==> src/rtl/mac_result_divider_pkg.sv <==
// mac_result_divider_pkg
//   Shared definitions for the MAC result divider: FSM state encoding, the
//   default operand width and helpers that derive the dividend and
//   iteration-counter widths from an operand width.
package mac_result_divider_pkg;

  typedef enum logic [1:0] {
    ST_IDLE = 2'd0,
    ST_CALC = 2'd1,
    ST_DONE = 2'd2
  } div_state_e;

  localparam int unsigned DEF_WIDTH = 8;

  // Dividend (and quotient) width: accumulator of two WIDTH products plus carry.
  function automatic int unsigned dividend_width(input int unsigned w);
    return 2 * w + 1;
  endfunction

  // Counter width able to hold dividend_width-1 iterations.
  function automatic int unsigned counter_width(input int unsigned w);
    return $clog2(2 * w + 1);
  endfunction

  localparam int unsigned DEF_DIVIDEND_W = dividend_width(DEF_WIDTH);
  localparam int unsigned DEF_COUNT_W    = counter_width(DEF_WIDTH);

endpackage

==> src/rtl/mac_result_divider_div_restore_step.sv <==
// div_restore_step
//   One combinational iteration of restoring division.
//   Ports:
//     rem_in   [WIDTH:0]   partial remainder before this step
//     bit_in               next dividend bit (MSB first)
//     divisor  [WIDTH-1:0] divisor
//     rem_out  [WIDTH:0]   partial remainder after this step
//     q_bit                quotient bit produced by this step
module div_restore_step
  import mac_result_divider_pkg::*;
#(
  parameter int unsigned WIDTH = DEF_WIDTH
) (
  input  logic [WIDTH:0]   rem_in,
  input  logic             bit_in,
  input  logic [WIDTH-1:0] divisor,
  output logic [WIDTH:0]   rem_out,
  output logic             q_bit
);

  logic [WIDTH+1:0] shifted_s;
  logic [WIDTH:0]   diff_s;
  logic             ge_s;

  // Shift in the next bit, trial-subtract, keep the difference if it fits.
  // The difference is only used when the shifted value is >= divisor, so the
  // truncated WIDTH+1-bit subtraction is exact in that case.
  always_comb begin
    shifted_s = {rem_in, bit_in};
    ge_s      = (shifted_s >= {2'b00, divisor});
    diff_s    = shifted_s[WIDTH:0] - {1'b0, divisor};
    if (ge_s) begin
      rem_out = diff_s;
      q_bit   = 1'b1;
    end else begin
      rem_out = shifted_s[WIDTH:0];
      q_bit   = 1'b0;
    end
  end

endmodule

==> src/rtl/mac_result_divider.sv <==
// mac_result_divider
//   Iterative restoring divider for accumulated MAC sums. One quotient bit
//   per cycle, one division in flight, valid/ready on both sides.
//   Ports:
//     clk, rst_n                         clock, synchronous active-low reset
//     in_valid / in_ready                operand handshake
//     dividend [2*WIDTH:0]               unsigned accumulator value
//     divisor  [WIDTH-1:0]               unsigned divisor
//     out_valid / out_ready              result handshake
//     quotient [2*WIDTH:0], remainder [WIDTH-1:0], div_by_zero   result
module mac_result_divider
  import mac_result_divider_pkg::*;
#(
  parameter int unsigned WIDTH = DEF_WIDTH
) (
  input  logic             clk,
  input  logic             rst_n,
  input  logic             in_valid,
  output logic             in_ready,
  input  logic [2*WIDTH:0] dividend,
  input  logic [WIDTH-1:0] divisor,
  output logic             out_valid,
  input  logic             out_ready,
  output logic [2*WIDTH:0] quotient,
  output logic [WIDTH-1:0] remainder,
  output logic             div_by_zero
);

  localparam int unsigned DIV_W = dividend_width(WIDTH);
  localparam int unsigned CNT_W = counter_width(WIDTH);

  div_state_e       state_r;
  // Dividend bits leave at the top while quotient bits enter at the bottom,
  // so after DIV_W steps this register holds the quotient.
  logic [DIV_W-1:0] dvd_r;
  logic [WIDTH-1:0] dvs_r;
  logic [WIDTH:0]   rem_r;
  logic [CNT_W-1:0] cnt_r;
  logic             dbz_r;
  logic             out_valid_r;
  logic             in_ready_r;

  logic [WIDTH:0]   rem_next_s;
  logic             q_bit_s;

  div_restore_step #(
    .WIDTH (WIDTH)
  ) u_step (
    .rem_in  (rem_r),
    .bit_in  (dvd_r[DIV_W-1]),
    .divisor (dvs_r),
    .rem_out (rem_next_s),
    .q_bit   (q_bit_s)
  );

  // Divider FSM: operand capture, iteration and result hold.
  always_ff @(posedge clk) begin
    if (!rst_n) begin
      state_r     <= ST_IDLE;
      dvd_r       <= '0;
      dvs_r       <= '0;
      rem_r       <= '0;
      cnt_r       <= '0;
      dbz_r       <= 1'b0;
      out_valid_r <= 1'b0;
      in_ready_r  <= 1'b1;
    end else begin
      case (state_r)
        ST_IDLE: begin
          if (in_valid) begin
            dvs_r       <= divisor;
            rem_r       <= '0;
            cnt_r       <= CNT_W'(DIV_W - 1);
            in_ready_r  <= 1'b0;
            out_valid_r <= 1'b0;
            if (divisor == '0) begin
              dvd_r   <= '1;
              dbz_r   <= 1'b1;
              state_r <= ST_DONE;
            end else begin
              dvd_r   <= dividend;
              dbz_r   <= 1'b0;
              state_r <= ST_CALC;
            end
          end else begin
            in_ready_r <= 1'b1;
          end
        end
        ST_CALC: begin
          rem_r <= rem_next_s;
          dvd_r <= {dvd_r[DIV_W-2:0], q_bit_s};
          if (cnt_r == '0) begin
            state_r <= ST_DONE;
          end else begin
            cnt_r <= cnt_r - CNT_W'(1);
          end
        end
        ST_DONE: begin
          // out_valid rises one cycle after entering DONE; results are frozen here.
          if (out_valid_r && out_ready) begin
            out_valid_r <= 1'b0;
            in_ready_r  <= 1'b1;
            state_r     <= ST_IDLE;
          end else begin
            out_valid_r <= 1'b1;
          end
        end
        default: begin
          out_valid_r <= 1'b0;
          in_ready_r  <= 1'b1;
          state_r     <= ST_IDLE;
        end
      endcase
    end
  end

  assign in_ready    = in_ready_r;
  assign out_valid   = out_valid_r;
  assign quotient    = dvd_r;
  assign remainder   = rem_r[WIDTH-1:0];
  assign div_by_zero = dbz_r;

endmodule

==> config.mk <==
export PLATFORM = asap7
export DESIGN_NAME = mac_result_divider
export DESIGN_NICKNAME = d
export VERILOG_FILES = /design/src/rtl/mac_result_divider_pkg.sv /design/src/rtl/mac_result_divider_div_restore_step.sv /design/src/rtl/mac_result_divider.sv
export SDC_FILE = /design/constraint.sdc
export NUM_CORES = 1
export LEC_CHECK = 0
export CAP_MARGIN = 10
export CORE_MARGIN = 1
export CORE_UTILIZATION = 60
export CORNER = TC
export CTS_CLUSTER_DIAMETER = 10
export DETAILED_ROUTE_END_ITERATION = 8
export DONT_BUFFER_PORTS = 1
export HOLD_SLACK_MARGIN = 3.0
export PLACE_DENSITY = 0.85
export SLEW_MARGIN = 10
export SYNTH_ARGS = -nofsm -noshare
export SYNTH_HDL_FRONTEND = slang
export SYNTH_SLANG_ARGS = --single-unit
==> constraint.sdc <==
# times in ps, capacitances in fF
create_clock -name clk -period 540 [get_ports clk]
set_input_delay 108 -clock clk [delete_from_list [all_inputs] [get_ports clk]]
set_output_delay 108 -clock clk [all_outputs]
set_load 1 [all_outputs]
==> results of run 1 <==
## power groups by stage
| stage | Sequential, mW | Clock (mW) | Combinational, mW |
|---|---|---|---|
| 6_report | 0.138 | 0.0420 | 0.197 |
| 3_5_place_dp | 0.143 | 0 | 0.197 |
| 4_1_cts | 0.138 | 0.0427 | 0.197 |
| 3_3_place_gp | 0.143 | 0 | 0.195 |
| 5_1_grt | 0.140 | 0.0461 | 0.206 |
| 2_1_floorplan | 0.142 | 0 | 0.189 |
## routing by layer
layer / global-route usage [%] / vias up / part of all wire, %
M1: - / 1044 / -
M2: 18.3 / 1378 / 35
M3: 16.3 / 179 / 46
M4: 4.41 / 40 / 12
M5: 3.02 / 0 / 6.7
M6: 0 / 0 / 0
M7: 0 / - / 0
## cell type report
class	count	area, um2
Clock buffer	5	0.365
Clock inverter	2	0.146
Fill cell	342	23.4
Inverter	41	1.82
Multi-Input combinational cell	203	22.2
Sequential cell	44	12.8
Tap cell	58	1.69
Timing Repair Buffer	1	0.0875
## stage by stage
stage	power [mW]	hold slack, ps	util (%)
final	0.378	52.8	62.6
after global routing	0.391	46.4	62.6
after CTS	0.378	47.5	62.6
after detailed placement	0.340	66.6	61.8
after global placement	0.338	63.6	61.8
after floorplan	0.330	61.6	-
## worst paths after layout
check             startpoint           to  slack (ps)  cells after the start
setup / recovery  state_r[0]     rem_r[5]         176                      6
hold / removal         rst_n  quotient[3]          53                      1
setup reg to reg  state_r[0]     rem_r[5]         176                      6
hold reg to reg     rem_r[8]     rem_r[8]          65                      2
## registers in the layout, indices dropped and copies added, names as in the netlist
register / cells
cnt_r: 5
rem_r: 9
out_valid: 1
div_by_zero: 1
dvs_r: 8
state_r: 2
quotient: 17
in_ready: 1
## kinds of logic (layout without fill, tap and decap cells)
| group | count (synthesis) | in the layout |
|---|---|---|
| AO/OA/AOI/OAI | 96 | 96 |
| XOR/XNOR | 15 | 15 |
| adder cells (fa/ha/maj) | 6 | 6 |
| buffers and inverters | 68 | 49 |
| flip-flops | 44 | 44 |
| AND/OR/NAND/NOR | 86 | 86 |
## synth_stat cells (2+ instances only)
cell type              n
OAI21x1_ASAP7_75t_R    2
OR5x1_ASAP7_75t_R      2
INVx2_ASAP7_75t_R      2
OA211x2_ASAP7_75t_R   12
AOI211x1_ASAP7_75t_R   3
AO21x1_ASAP7_75t_R    40
XOR2x2_ASAP7_75t_R     2
AND3x1_ASAP7_75t_R    12
AOI21x1_ASAP7_75t_R    4
AND2x2_ASAP7_75t_R    32
OR2x2_ASAP7_75t_R      8
AND4x1_ASAP7_75t_R     5
MAJx2_ASAP7_75t_R      5
OA21x2_ASAP7_75t_R     5
AO211x2_ASAP7_75t_R    2
AO32x1_ASAP7_75t_R     5
DFFHQNx1_ASAP7_75t_R  44
NAND2x1_ASAP7_75t_R   14
XNOR2x2_ASAP7_75t_R   12
OA22x2_ASAP7_75t_R     2
AO221x1_ASAP7_75t_R   19
OR3x1_ASAP7_75t_R      4
INVx1_ASAP7_75t_R     39
BUFx2_ASAP7_75t_R     26
NOR2x1_ASAP7_75t_R     4
==> flow_metrics.tcl, run 1 <==
set metrics [dict create \
    power.internal_mw 0.235 \
    synth_comb_area_leader "compound AO/OA/AOI/OAI gates" \
    asyncSetResetFlopFracSynth_pct 0 \
    postSynth.topFlopCell "DFFHQNx1_ASAP7_75t_R" \
    grt_max_degree 46 \
    cts.reportedPaths.clkPinSlew_ps 38 \
    final_min_period_over_clock_period_pct 67.4 \
    drv.max_cap_violation_count 0 \
    crit_path_cell_trace "INVx1 -> OAI21x1 -> NAND2x1 -> INVx1 -> AO32x1 -> AO21x1" \
    path_delay_family "compound AO/OA/AOI/OAI gates" \
    power.clock.fraction_pct 11.1 \
    pwr-share-seq_pct 36.7 \
    cts_buffer_depth 2 \
    via_count_of_the_first_global_routing_pass 2422 \
    netlist_instances 315 \
    maxSlewViolCount 0 \
    dpl.hpwl_um 512 \
    synth.yosys.seq_area_share_pct 33.0 \
    worst_slack_ps 176 \
    switching_share_pct 37.7 \
    timing.setup.critical_path_class "flip-flop to flip-flop" \
    timing.critical_path.slowest_cell_delay_ps 105 \
    cts-htree-levels 2 \
    synthSimpleGateAreaFrac_pct 20.2 \
    timing.critical_path.arrival_ps 409 \
    post_drt_wl_per_cell_um 1.95 \
    overall_die_height_um 10.0 \
    grt_pass1_wl_um 1120 \
    rsz0062_at_grt "no" \
    firstDrtPassIters 4 \
    layout-drive-gt1-share_pct 31.1 \
    floorplan.initialDensity_pct 62.1 \
    placement.setup.worst_slack_ps 180 \
    timing.clock.skew_ps 6.88 \
    ant_nets 0 \
    post-cts-setup-buffer-count 0 \
    floorplan.die.width_um 10.0 \
    worstHoldPathType "input port to flip-flop" \
    critPathMaxFanout 23 \
    synth-compound-area-share_pct 28.6 \
    critical_path_startpoint_category "flip-flop" \
    rows 29 \
    synth.net_count 345 \
    synth_largest_area_cell "DFFHQNx1_ASAP7_75t_R" \
    critPathCaptureType "flip-flop" \
    clk_latency_ps 56 \
    ir_drop_v 0.00205 \
    max_slew.worst_pin.slew_ps 163 \
    iter_0_drt_violations 73 \
    layout.cells.most_common_list "DFFHQNx1_ASAP7_75t_R, AO21x1_ASAP7_75t_R, INVx1_ASAP7_75t_R, AND2x2_ASAP7_75t_R, AO221x1_ASAP7_75t_R" \
    synth.area.top_cells "DFFHQNx1_ASAP7_75t_R, AO21x1_ASAP7_75t_R, AND2x2_ASAP7_75t_R, AO221x1_ASAP7_75t_R, XNOR2x2_ASAP7_75t_R" \
    routedLengthm2_um 242 \
    synth.distinct_cells 35 \
    final_design_area_no_fill_um2 39.2 \
    critPathRequiredTime_ps 585 \
    cts_repair_resize_count 0 \
    maxSlewHeadroom_pct 49.0 \
    number_of_endpoints_failing_setup_at_the_final_stage 0 \
    cts_hold_buffers 0 \
    cellPowerDensity_nw_per_um2 9640 \
    finalNonFillerCells 354 \
    post_drt_via_cell_ratio 7.46 \
    layout_commonest_cell "DFFHQNx1_ASAP7_75t_R" \
    timing_hold_violations_final 0 \
    p_comb_share_pct 52.2 \
    synthAdderAreaFrac_pct 2.21 \
    detailroute.wirelength.m4_um 86 \
    postSynthRegisterBits 44 \
    antenna_cells_inserted 0 \
    synthDominantCellAreaShare_pct 33.0 \
    run_status "finished, final reports clean" \
    slowest_stage "OAI21x1_ASAP7_75t_R" \
    port-buffer-count 0 \
    place_area_um2 38.7 \
    area_growth_syn_to_layout_pct 0.787 \
    critical_path.most_common_cell "INVx1_ASAP7_75t_R" \
    cell_count_after_placement 347 \
    synth_xor_area_share_pct 6.23 \
    maximum_operating_frequency_mhz 2750 \
    ioPinCount 57 \
    net_switching_power_mw 0.142 \
    m3_wire_length_um 315 \
    routed_wirelength_um 690 \
    clock_sink_count 44 \
    floorplan.die_area_um2 101 \
    tritoncts_clock_tree "built" \
    cts_buffers 5 \
    num_vias 2641 \
    detail_route.drc_violations 0 \
    mappedNetlistArea_um2 38.9 \
    synth-warning-count 1 \
    grt.total_usage_pct 8.58 \
    grt_remaining_overflow 0 \
    routabilityCongestion 0.528 \
    core_region_area_um2 62.6 \
    leakagePower_nw 32.0 \
    nets 326 \
    clock-root-buffer "BUFx2_ASAP7_75t_R" \
    avgSynthCellArea_um2 0.123 \
    timing.critical_path.buf_inv 2 \
    fin_crit_ps 364 \
    totalNegativeSetupSlack_ps 0 \
]
Note: power is estimated with default switching activity, not from simulation.
==> run 2, diff against run 1 <==
--- a/config.mk
+++ b/config.mk
@@ -7,7 +7,7 @@
 export LEC_CHECK = 0
 export CAP_MARGIN = 10
 export CORE_MARGIN = 1
-export CORE_UTILIZATION = 60
+export CORE_UTILIZATION = 57
 export CORNER = TC
 export CTS_CLUSTER_DIAMETER = 10
 export DETAILED_ROUTE_END_ITERATION = 8
==> constraint.sdc (replaced) <==
# times in ps, capacitances in fF
create_clock -name clk -period 320 [get_ports clk]
set_input_delay 64 -clock clk [delete_from_list [all_inputs] [get_ports clk]]
set_output_delay 64 -clock clk [all_outputs]
set_load 1 [all_outputs]
==> run 2 against run 1 <==
  * Combinational power rose by 91%
  * Non-clock buffer count rose by 23
  * Largest power group unchanged
  * Sequential share of layout area fell by 2.1 points
  * Via count rose by 4.0%
  * Critical path depth rose by 3
  * Sequential cell count did not move
  * Count of clock-buffer cells in the layout rose by 2
  * First-iteration DRC count rose by 34%
  * Setup slack got worse by 170 ps
  * Global-route usage rose by 0.20 points
  * Maximum frequency rose by 16%
  * Core utilization rose by 0.40 points
==> flow_metrics.tcl, run 2 (synthesis results as in run 1) <==
set metrics [dict create \
    port-buffer-count 0 \
    worst_slack_ps 5.68 \
    rrSetupSlack_ps 6 \
    critPathCaptureType "flip-flop" \
    ff_latch_area_um2 12.8 \
    topRoutingLayerUsed "M5" \
    timing.setup.critical_path_class "flip-flop to flip-flop" \
    routed_wirelength_um 734 \
    clock-root-buffer "BUFx2_ASAP7_75t_R" \
    timing.clock.skew_ps 5.92 \
    detail_route.drc_violations 0 \
    critical_path_startpoint_category "flip-flop" \
    finalPower_mw 0.721 \
    pwr-share-seq_pct 32.1 \
    floorplan.initialDensity_pct 58.4 \
    hold_end "quotient[1]" \
    critPathMaxFanout 8 \
    net_switching_power_mw 0.250 \
    nets 349 \
    routabilityCongestion 0.570 \
    area_growth_syn_to_layout_pct 7.77 \
    place_area_um2 40.3 \
    final_design_area_no_fill_um2 41.9 \
    finalNonFillerCells 379 \
    worstReg2RegEnd "rem_r[6]" \
    layout_commonest_cell "DFFHQNx1_ASAP7_75t_R" \
    routedLengthm2_um 247 \
    layout.cells.most_common_list "DFFHQNx1_ASAP7_75t_R, AO21x1_ASAP7_75t_R, INVx1_ASAP7_75t_R, AND2x2_ASAP7_75t_R, BUFx3_ASAP7_75t_R" \
    cts-htree-levels 2 \
    num_vias 2747 \
    drv.max_cap_violation_count 0 \
    timing_hold_violations_final 0 \
    grt_remaining_overflow 0 \
    grt_pass1_wl_um 1160 \
    antenna_cells_inserted 0 \
    run_status "finished, final reports clean" \
    switching_share_pct 34.7 \
    r2r_start "dvs_r[0]" \
    timing.critical_path.arrival_ps 358 \
    firstDrtPassIters 4 \
    final_min_period_over_clock_period_pct 98.2 \
    iter_0_drt_violations 98 \
    power.clock.fraction_pct 15.7 \
    power.internal_mw 0.471 \
    placement.setup.worst_slack_ps -1.36 \
    post_drt_wl_per_cell_um 1.94 \
    via_count_of_the_first_global_routing_pass 2537 \
    critPathRequiredTime_ps 363 \
    fill_cells 350 \
    m3_wire_length_um 334 \
    largest_register_ffs 17 \
    cell_count_after_placement 367 \
    holdCritStartpoint "rst_n" \
    number_of_endpoints_failing_setup_at_the_final_stage 0 \
    cts.reportedPaths.clkPinSlew_ps 43 \
    fin_crit_ps 314 \
    cellPowerDensity_nw_per_um2 17200 \
    hold_path_depth 1 \
    totalNegativeSetupSlack_ps 0 \
    layout-drive-gt1-share_pct 36.4 \
    rows 30 \
    fin_worst_hold_slack_ps 6.94 \
    clk_latency_ps 56 \
    final_util_pct 63.0 \
    ioPinCount 57 \
    maximum_operating_frequency_mhz 3180 \
    max_slew.worst_pin.slew_ps 105 \
    maxSlewViolCount 0 \
    cts_buffer_depth 2 \
    floorplan.die.width_um 10.3 \
    overall_die_height_um 10.3 \
    ant_nets 0 \
    ir_drop_v 0.00423 \
    timing.reg2reg.worst_path_depth 9 \
    floorplan.die_area_um2 105 \
    detailroute.wirelength.m4_um 90 \
    cts_buffers 5 \
    core_region_area_um2 66.5 \
    dpl.hpwl_um 566 \
    worstHoldPathType "input port to flip-flop" \
    tritoncts_clock_tree "built" \
    post_drt_via_cell_ratio 7.25 \
    p_comb_share_pct 52.2 \
    grt_max_degree 46 \
    rsz0062_at_grt "yes" \
    maxSlewHeadroom_pct 67.1 \
    leakagePower_nw 36.4 \
    multiInputGateArea_um2 22.3 \
    grt.total_usage_pct 8.78 \
    clock_sink_count 44 \
]
[run 2: final cells by class]
class | count | area share [%]
Tap cell | 60 | 4.18
Timing Repair Buffer | 24 | 5.12
Sequential cell | 44 | 30.6
Multi-Input combinational cell | 203 | 53.3
Inverter | 41 | 4.39
Clock buffer | 7 | 2.40
[run 2: worst max path at each step]
| stage | slack, ps | startpoint | to | cells after the start |
|---|---|---|---|---|
| after CTS | 0.2 | dvs_r[0] | rem_r[6] | 9 |
| after detailed placement | -1 | dvs_r[0] | rem_r[6] | 9 |
| after global routing | -5 | dvs_r[0] | rem_r[6] | 9 |
| after global placement | 9 | dvs_r[0] | rem_r[6] | 9 |
| after floorplan | 1 | dvs_r[0] | rem_r[6] | 9 |
| final | 6 | dvs_r[0] | rem_r[6] | 9 |
[run 2: timing repair]
item	in CTS	in global routing
gates resized for setup	0	2
pin swaps	0	4
endpoints found under the setup margin	2	3
hold buffers	1	0
endpoints found under the hold margin	1	0
gates cloned	0	0
setup buffers	1	3
[run 2: power groups by stage]
stage                     registers [mW]  clock network (mW)  logic (mW)
after floorplan                    0.239                   0       0.318
after global routing               0.234               0.117       0.392
final                              0.232               0.113       0.376
after global placement             0.239                   0       0.347
after CTS                          0.232               0.114       0.355
after detailed placement           0.240                   0       0.353
[run 2: critical path, stage by stage (launching register included)]
cell and delay (ps):
DFFHQNx1_ASAP7_75t_R 62, INVx1_ASAP7_75t_R 13, AND2x2_ASAP7_75t_R 24, FAx1_ASAP7_75t_R 30, MAJx2_ASAP7_75t_R 33, OA211x2_ASAP7_75t_R 27
AO211x2_ASAP7_75t_R 31, NOR2x2_ASAP7_75t_R 22, OR5x1_ASAP7_75t_R 48, NAND2x1_ASAP7_75t_R 13
[run 2: per-layer routing]
metal / GRT usage [%] / vias up
M1: - / 1089
M2: 18.5 / 1399
M4: 3.82 / 52
M3: 17.2 / 207
M7: 0 / -
M6: 0 / 0
M5: 3.40 / 0
